**config.mk**
```make
export PLATFORM = ihp-sg13g2
export DESIGN_NAME = counter_sync
export DESIGN_NICKNAME = d
export VERILOG_FILES = /design/src/rtl/counter_next.sv /design/src/rtl/counter_sync.sv
export SDC_FILE = /design/constraint.sdc
export NUM_CORES = 1
export LEC_CHECK = 0
export BUFFER_PORTS_ARGS = -buffer_cell sg13g2_buf_1
export CAP_MARGIN = 20
export CORE_AREA = 20 20 83 86
export DETAILED_ROUTE_END_ITERATION = 10
export DIE_AREA = 0 0 103 106
export GPL_TIMING_DRIVEN = 0
export HOLD_SLACK_MARGIN = 0.12
export PLACE_DENSITY = 0.3
export SYNTH_ARGS = -nofsm -noshare
export SYNTH_HDL_FRONTEND = slang
export SYNTH_HIERARCHICAL = 1
export SYNTH_SLANG_ARGS = --single-unit
```
**constraint.sdc**
```tcl
create_clock -name clk -period 1.1 [get_ports clk]
set_clock_uncertainty 0.1 [all_clocks]
set_input_delay 0.11 -clock clk [delete_from_list [all_inputs] [get_ports clk]]
set_output_delay 0.11 -clock clk [all_outputs]
set_load 0.05 [all_outputs]
```
**src/rtl/counter_next.sv**
```systemverilog
// Next-state and terminal-count logic for one counter_sync slice.
// Purely combinational: the register and async clear live in counter_sync.
`ifndef COUNTER_NEXT_SV
`define COUNTER_NEXT_SV

module counter_next #(
  parameter int BITS = 4
) (
  input  logic [BITS-1:0] q,
  input  logic            up,
  input  logic [BITS-1:0] d,
  input  logic            load,
  input  logic            en,
  output logic [BITS-1:0] q_next,
  output logic            tc
);

  localparam logic [BITS-1:0] ALL_ONES = '1;

  // NOTE: every output gets a default at the top of always_comb so no path
  // leaves it unassigned, which would otherwise infer a latch.
  always_comb begin
    q_next = q;
    tc     = up ? (q == ALL_ONES) : (q == '0);
    if (load) begin
      q_next = d;
    end else if (en) begin
      q_next = up ? q + 1'b1 : q - 1'b1;
    end
  end

endmodule

`endif

```
**src/rtl/counter_sync.sv**
```systemverilog
// Cascadable up/down binary counter with synchronous load and ripple-carry out.
// Chain rco into the next slice's ent to build wider counters.
`ifndef COUNTER_SYNC_SV
`define COUNTER_SYNC_SV

module counter_sync #(
  parameter int BITS = 4
) (
  input  logic            clk,
  input  logic            reset_n,
  input  logic            load,
  input  logic [BITS-1:0] d,
  input  logic            enp,
  input  logic            ent,
  input  logic            up,
  output logic [BITS-1:0] q,
  output logic            rco
);

  logic [BITS-1:0] q_next;
  logic            tc;

  counter_next #(.BITS(BITS)) u_next (
    .q      (q),
    .up     (up),
    .d      (d),
    .load   (load),
    .en     (enp & ent),
    .q_next (q_next),
    .tc     (tc)
  );

  // NOTE: state registers use non-blocking assignments; the clear sits in the
  // sensitivity list so q drops as soon as reset_n falls, without a clock.
  always_ff @(posedge clk or negedge reset_n) begin
    if (!reset_n) begin
      q <= '0;
    end else begin
      q <= q_next;
    end
  end

  // Left combinational so a cascade settles within one clock period.
  assign rco = ent & tc;

`ifdef FORMAL
  logic past_valid;

  always_ff @(posedge clk or negedge reset_n) begin
    if (!reset_n) begin
      past_valid <= 1'b0;
    end else begin
      past_valid <= 1'b1;
    end
  end

  always_comb begin
    if (!reset_n) begin
      assert (q == '0);
    end
    assert (rco == (ent & (up ? (q == {BITS{1'b1}}) : (q == '0))));
  end

  always @(posedge clk) begin
    if (past_valid && reset_n && $past(reset_n)) begin
      if ($past(load)) begin
        assert (q == $past(d));
      end else if ($past(enp & ent)) begin
        assert (q == ($past(up) ? $past(q) + 1'b1 : $past(q) - 1'b1));
      end else begin
        assert (q == $past(q));
      end
    end
  end
`endif

endmodule

`endif

```
* Word level (Yosys, flattened, before mapping) *
Index checks and enable logic that the tools add are counted.

word-level totals
  register bits after elaboration = 4
  output and inout port bits = 5
  word-level logic and storage cells = 12

operators by class
  $add $sub $neg = 2
  eq/ne operators = 1
  mux-type cells = 4
  bitwise gates (word level) = 2
  reductions and logical operators = 2

operators by type and width
  kind                                                                 number
  4-bit two-way mux                                                    3
  4-bit by 1-bit adder with 4-bit output (second input constant)       1
  4-bit == test (second input constant)                                1
  4-bit logical NOT                                                    1
  4-bit by 1-bit subtractor with 4-bit output (second input constant)  1
  1-bit bitwise AND                                                    2
  2-bit nonzero test                                                   1
  1-bit two-way mux                                                    1

* Logic depth before layout (Yosys ltp) *
Gate-level depths: netlist (run 1).

  depth after elaboration = 4
  mapped depth = 4
  mapped depth without buffers = 4

* By module *
Netlist (run 1), hierarchy kept.

modules (own cells, without submodules)
  module        instances  cells an instance  area an instance (sq um)  seq. area each (sq um)
  counter_next  1          20                 243.1                     0.0
  counter_sync  1          6                  214.1                     196.0

* Worst setup path after synthesis (run 1) *
No wires, ideal clock.

  path type = reg-to-output
  start point = register q[0]
  end point = output rco
  arrival time = 0.914 ns
  required time = 0.890 ns
  path slack = -0.024 ns
  stages on the path, launching flop included = 4
  path buffers = 0
  cells stage by stage = dfrbpq_1 > and4_1 > mux2_2 > and2_1

on the way
  cells in the longest elaborated chain, start to end = 3

RTL lines
  element                                                    line                source
  start, declared                                            counter_sync.sv:16  output logic [BITS-1:0] q,
  start signal, assigned                                     counter_sync.sv:39  q <= q_next;
  4-bit == test / 4-bit logical NOT (equally long branches)  counter_next.sv:24  tc = up ? (q == ALL_ONES) : (q == '0);
  1-bit two-way mux (*)                                      counter_next.sv:24
  net tc                                                     counter_sync.sv:21  logic tc;
  1-bit bitwise AND (*)                                      counter_sync.sv:44  assign rco = ent & tc;
  end, declared                                              counter_sync.sv:17  output logic rco

Mark *: on every way through the listed nets, which the timed path passes. The rest lies on a longest branch.

* Final worst setup path (run 1) *
  start point = input d[1]
  end point = register q[1]

on the way
  cells in the longest elaborated chain, start to end = 1

RTL lines
  element            line                source
  start, declared    counter_sync.sv:12  input logic [BITS-1:0] d,
  4-bit two-way mux  counter_next.sv:25  if (load) begin
  net q_next[1]      counter_sync.sv:20  logic [BITS-1:0] q_next;

The timed path passes the listed nets, and every way through them passes these cells.
A chain may end at the register's enable or synchronous reset.

==> results of run 1 <==
[final cells by class]
cell class / instances / area [sq um]
Timing Repair Buffer: 22 / 212
Fill cell: 282 / 3070
Sequential cell: 4 / 201
Clock buffer: 3 / 27.2
Multi-Input combinational cell: 22 / 261
[what timing repair did]
item | in CTS | in global routing
endpoints found under the setup margin | 1 | 2
endpoints found under the hold margin | 4 | 0
gates resized for setup | 2 | 1
pin swaps | 0 | 1
setup buffers | 0 | 3
hold buffers | 6 | 0
[power breakdown]
group	internal, mW	total (mW)	switching, mW
Clock	0.0531	0.0891	0.0358
Sequential	0.220	0.236	0.0153
Combinational	0.0481	0.111	0.0625
[cells by family after synthesis]
logic type,after synthesis,synth area share
flops,4,0.429
simple gates,10,0.230
mux,2,0.0833
compound gates,5,0.0992
xor+xnor,5,0.159
[final timing paths]
path	cells after the start	slack, ns	to
setup reg to reg	4	0.20	q[3]
setup / recovery	5	0.03	q[1]
min in group clk	3	0.13	q[0]
hold reg to reg	2	0.29	q[3]
hold / removal	1	0.12	q[1]
max in group asynchronous	1	0.76	q[3]
[per-layer routing]
layer / GRT usage / routed length (um) / up-vias
Metal5: 0 / 0 / -
Metal1: - / - / 145
Metal3: 0.0323 / 695 / 0
Metal4: 0 / 0 / 0
Metal2: 0.0322 / 457 / 111
[cells in the final DEF, fill, tap and decap left out]
cell type	instances
and4_1	1
buf_1	16
dfrbpq_1	1
mux2_2	1
o21ai_1	5
mux2_1	1
buf_4	1
nand2_1	4
xnor2_1	3
buf_2	3
and2_1	2
nor3_1	1
dfrbpq_2	3
and3_1	1
xor2_1	2
dlygate4sd3_1	5
nor4_2	1
[metrics by stage]
step,power (mW),std cells
floorplan,0.299,26
global placement,0.333,40
detailed placement,0.332,40
CTS,0.437,49
global route,0.457,51
finish,0.435,51
==> key figures, run 1 <==
Clock tree
  • CTS Buf Count: 3
  • Clk pin slew, worst setup/hold paths: ~0.030 ns
  • CTS Root Buffer Type: buf_2
  • Clk sink count: 4
  • H-tree levels: 1
  • Clk buf depth: 2
  • TritonCTS clock tree: done
  • Skew-Pair Late Insertion Delay: roughly 0.14 ns

Routing
  • Routed WL: about 1200 um
  • DRT Pass-1 Iters: 2
  • DR DRC count: 0
  • WL/cell: 22.6 um
  • Vias per cell: ~5
  • Post-route ant nets: 0
  • DRT iter0 DRCs: 20
  • Vias: about 260

Global routing
  • Number of global-route vias before repair: 296
  • Largest net degree at the start of global routing: 8
  • GRT Overall Usage: 0.0162
  • First-pass GRT wire length: 1780 um
  • GRT overflow: 0
  • Initial antenna violation count: 0

Timing
  • Period utilization: 0.971
  • Final setup fails: 0
  • Achievable Freq: 937 MHz
  • Min Hold Slack: 0.120 ns
  • RSZ-0062 raised after global routing: false
  • Max-fanout violation count: 0
  • Slew Limit Headroom: 0.909
  • TNS Setup: 0 ns
  • Setup WS post-layout: around 0.032 ns
  • Least-Margin Pin Slew: approximately 0.23 ns
  • Fin. Hold Viols: 0
  • Crit path time final: between 1 and 1.5 ns
  • Max Slew Vio Count: 0

Setup path
  • Top cell by count, worst path: dlygate4sd3_1
  • CP Launch Point: d[1]
  • Setup crit end kind: flop
  • R2R Path Start: q[1]
  • Req. time, crit path: slightly above 1 ns
  • CP max stage cell: dlygate4sd3_1
  • Critical-path maximum fanout: 1
  • Buf+Inv Stages, Crit Path: 3
  • Worst Setup Path Type: in2reg
  • Slowest stage delay, CP: between 0.3 and 0.4 ns
  • Crit path DAT: slightly below 1 ns
  • Crit path cell chain: dlygate4sd3_1 > buf_1 > nand2_1 > dlygate4sd3_1 > o21ai_1
  • Worst path top cell family by delay: buffers and inverters
  • Critical path launch point type: primary input

Run status
  • Status: finished clean

Floorplanning
  • Core Box Area: about 3800 sq um
  • Inserted tap cell count: 0
  • Die H: roughly 110 um
  • Full die area: between 10,000 and 15,000 sq um
  • Top Ports: 15
  • Num rows: 16
  • Die Wd: about 100 um
  • Starting Density: 0.121

Synthesis
  • Register area share after synthesis: 0.429
  • Post-synthesis cell type count: 12
  • Top_reg_cell synth: dfrbpq_1
  • Post-Syn Area per Cell: around 18 sq um
  • Count leader, synth: o21ai_1
  • Ranking of synthesized cells by area: dfrbpq_1 43%, o21ai_1 9.9%, xnor2_1 9.5%, nand2_1 6.3%, xor2_1 6.3%
  • Top cells by count, synth: 5 x o21ai_1, 4 x dfrbpq_1, 4 x nand2_1
  • Share of the synthesized area in the top cell type: 0.429
  • Syn Nets: 36
  • Leading area contributor after synthesis: dfrbpq_1
  • Synth Register Bits: 4
  • Post-Syn Area: around 460 sq um
  • YS warnings: 4
  • Synthesized instance count: 26

Job
  • Max-cap violations: 0

Place
  • GP Congestion: 0.531
  • Port bufs: 14
  • Post-DP Area: 562 sq um
  • Pre-CTS setup slack: between 0.06 and 0.07 ns
  • DPL Wire Length: between 900 and 1000 um

Cells and area
  • N_diodes: 0
  • Final net count: 63
  • Post-route cell area: ~700 sq um
  • Final core utilization: 0.186
  • Max FFs per register: 4
  • Area Overhead vs Synth: 53.6%
  • Top Registers: q: 4 flops
  • Layout cell share with drive strength beyond 1: 0.176
  • Most flop-heavy register: q

Power and ir drop
  • Pwr/cell area: between 600 and 700 nW/um^2
  • VDD IR max: approximately 2600 uV
  • Pleak: 194 nW

Min path
  • Hold WC Path Type: in2async
No activity file was read; power rests on OpenSTA's default activity.
==> run 2: changes to the inputs <==
--- a/config.mk
+++ b/config.mk
@@ -8,11 +8,13 @@
 export BUFFER_PORTS_ARGS = -buffer_cell sg13g2_buf_1
 export CAP_MARGIN = 20
 export CORE_AREA = 20 20 83 86
+export CTS_BUF_LIST = sg13g2_buf_2
 export DETAILED_ROUTE_END_ITERATION = 10
 export DIE_AREA = 0 0 103 106
 export GPL_TIMING_DRIVEN = 0
 export HOLD_SLACK_MARGIN = 0.12
-export PLACE_DENSITY = 0.3
+export PLACE_DENSITY = 0.31
+export RECOVER_POWER = 50
 export SYNTH_ARGS = -nofsm -noshare
 export SYNTH_HDL_FRONTEND = slang
 export SYNTH_HIERARCHICAL = 1
==> constraint.sdc (replaced) <==
create_clock -name clk -period 0.9 [get_ports clk]
set_clock_uncertainty 0.1 [all_clocks]
set_input_delay 0.09 -clock clk [delete_from_list [all_inputs] [get_ports clk]]
set_output_delay 0.09 -clock clk [all_outputs]
set_load 0.05 [all_outputs]
==> run 2 against run 1 <==
  * The flow now finishes with violations (setup timing)
  * Setup slack got worse by 0.13 ns
  * Utilization is 1.2 points higher
  * Die area unchanged
  * Routed wire length decreased by 1.6%
  * Final cell count grew 5.9%
  * Register-to-register slack got worse by 0.25 ns
  * Critical path depth decreased by 1
  * Highest routed layer unchanged
  * Combinational power increased by 30%
  * First-iteration DRC count is 50% lower
  * Critical path type is now reg2out
==> key figures, run 2 (synthesis gave the netlist of run 1 again) <==
Setup path
  • Req. time, crit path: 0.71 ns (-0.30 ns)
  • Worst Setup Path Type: reg2out
  • Setup crit end kind: output port
  • Worst path top cell family by delay: simple AND/OR/NAND/NOR gates
  • CP max stage cell: dfrbpq_2
  • Critical-path maximum fanout: 4 (+3)
  • Critical path launch point type: flop
  • Buf+Inv Stages, Crit Path: 1 (-2)
  • Reg-to-reg setup timing slack: -0.05 ns (-0.25 ns)
  • Crit path cell chain: and4_1 > mux2_2 > and2_2 > buf_8
  • Slowest stage delay, CP: 0.20 ns (-0.19 ns)
  • Crit path DAT: 0.81 ns (-0.17 ns)

Clock tree
  • TritonCTS clock tree: done
  • Clk pin slew, worst setup/hold paths: 0.03 ns (about the same)
  • Clk sink count: 4 (unchanged)
  • H-tree levels: 1 (unchanged)
  • CTS Root Buffer Type: buf_2
  • Clk buf depth: 2 (unchanged)
  • CTS Buf Count: 3 (unchanged)
  • Skew-Pair Late Insertion Delay: 0.14 ns (about the same)

Floorplanning
  • Starting Density: 0.121 (unchanged)
  • Num rows: 16 (unchanged)
  • Full die area: 10,900 sq um (unchanged)
  • Top Ports: 15 (unchanged)
  • Inserted tap cell count: 0 (unchanged)
  • Core Box Area: 3770 sq um (unchanged)
  • Die Wd: 103 um (unchanged)
  • Die H: 106 um (unchanged)

Place
  • GP Congestion: 0.503 (-5.3%)
  • DPL Wire Length: 955 um (+2.1%)
  • Port bufs: 14 (unchanged)
  • Post-DP Area: 566 sq um (+0.65%)

Global routing
  • Initial antenna violation count: 0 (unchanged)
  • First-pass GRT wire length: 1780 um (unchanged)
  • Grt Metal4 use: 0 (unchanged)
  • Grt Metal3 use: 0.0349 (+0.00263)
  • GRT Overall Usage: 0.0164 (+0.000193)
  • Largest net degree at the start of global routing: 8 (unchanged)
  • GRT overflow: 0 (unchanged)
  • Global Route Metal2 Usage: 0.0294 (-0.00276)
  • Number of global-route vias before repair: 313 (+5.7%)
  • Most Crowded Layer GR: Metal3

Cells and area
  • Area occupied by multi-input gates: 263 sq um (+0.69%)
  • Most flop-heavy register: q
  • Max FFs per register: 4 (unchanged)
  • Top Registers: q: 4 flops
  • Filler Cells Inserted: 278 (-1.4%)
  • Most frequent cells in the layout: 16 x buf_1, 6 x dlygate4sd3_1, 5 x buf_2, 5 x o21ai_1, 4 x nand2_1
  • Final net count: 65 (+3.2%)
  • Most common cell after layout, fill and taps aside: buf_1
  • Layout cell share with drive strength beyond 1: 0.222 (+0.0458)
  • Reg area: 201 sq um (unchanged)
  • N_diodes: 0 (unchanged)
  • Post-route cell area: 748 sq um (+6.5%)
  • Final core utilization: 0.198 (+0.0120)
  • Area Overhead vs Synth: 63.5%

Routing
  • Routed WL: 1130 um (-1.6%)
  • Post-route ant nets: 0 (unchanged)
  • WL/cell: 21.0 um (-7.1%)
  • DRT Pass-1 Iters: 2 (unchanged)
  • Vias: 261 (+2.0%)
  • DR DRC count: 0 (unchanged)
  • DRT iter0 DRCs: 10 (-50%)
  • Vias per cell: 4.83 (-3.7%)

Timing
  • Achievable Freq: between 1000 and 1500 MHz
  • Min Hold Slack: 0.180 ns (+0.0606 ns)
  • Least-Margin Pin Slew: 0.234 ns (+0.00570 ns)
  • Period utilization: 1.11
  • Slew Limit Headroom: 0.907 (-0.00227)
  • Fin. Hold Viols: 0 (unchanged)
  • Setup WS post-layout: -0.0997 ns (-0.132 ns)
  • Max-fanout violation count: 0 (unchanged)
  • Final setup fails: 3 (+3)
  • Crit path time final: between 0.9 and 1 ns
  • Max Slew Vio Count: 0 (unchanged)
  • RSZ-0062 raised after global routing: true

Run status
  • Failing checks: setup timing
  • Status: finished, violations left

Power and ir drop
  • Pwr/cell area: 750 nW/um^2 (+21%)
  • VDD IR max: 2780 uV (+9.0%)
  • Pleak: 192 nW (-0.98%)

Min path
  • Hold WC Path Type: in2reg

Job
  • Max-cap violations: 0 (unchanged)
==> run 2: cell types whose count changed in the layout (fill, tap and decap cells not counted) <==
| cell | previous run | this run |
|---|---|---|
| buf_2 | 3 | 5 |
| and2_1 | 2 | 1 |
| and2_2 | 0 | 1 |
| buf_4 | 1 | 0 |
| buf_8 | 0 | 1 |
| dlygate4sd3_1 | 5 | 6 |
==> run 2: final timing paths <==
kind,startpoint,end,cells after the start
worst max register to register,q[0],q[3],5
worst max-delay path,q[0],rco,4
worst min-delay path,enp,q[0],4
worst min register to register,q[3],q[3],2
max in group asynchronous,reset_n,q[2],2
min in group asynchronous,reset_n,q[0],2
==> run 2: metrics by stage <==
step / std cells / setup slack [ns] / total power [mW] / setup TNS (ns)
after floorplan: 26 / -0.0357 / 0.368 / -0.0675
after global placement: 40 / -0.117 / 0.408 / -0.153
after detailed placement: 40 / -0.116 / 0.407 / -0.132
after CTS: 54 / -0.107 / 0.565 / -0.276
after global routing: 54 / -0.162 / 0.590 / -0.453
final: 54 / -0.0997 / 0.561 / -0.190
==> run 2: layout make-up <==
class / count / area share
Clock buffer: 4 / 0.0485
Multi-Input combinational cell: 22 / 0.352
Sequential cell: 4 / 0.269
Timing Repair Buffer: 24 / 0.330
==> run 2: timing repair <==
item / 4_1_cts / 5_1_grt
pin swaps: 5 / 0
setup buffers: 5 / 0
hold buffers: 6 / 0
endpoints found under the setup margin: 2 / 4
resized for setup: 3 / 1
endpoints found under the hold margin: 8 / 0
==> run 2: layer usage <==
layer | routed length (um) | share of wire
Metal2 | 445 | 0.39
Metal3 | 688 | 0.61
Metal4 | 0 | 0
Metal5 | 0 | 0
==> run 2: report_power, final <==
group / internal (mW) / total (mW) / switching [mW]
clock network: 0.0861 / 0.132 / 0.0462
logic: 0.0639 / 0.144 / 0.0805
registers: 0.269 / 0.284 / 0.0148
total: 0.419 / 0.561 / 0.141
==> run 2: worst min-delay path, cell delays in order <==
cell	delay [ns]
buf_1	0.05
and2_1	0.10
xnor2_1	0.10
o21ai_1	0.05
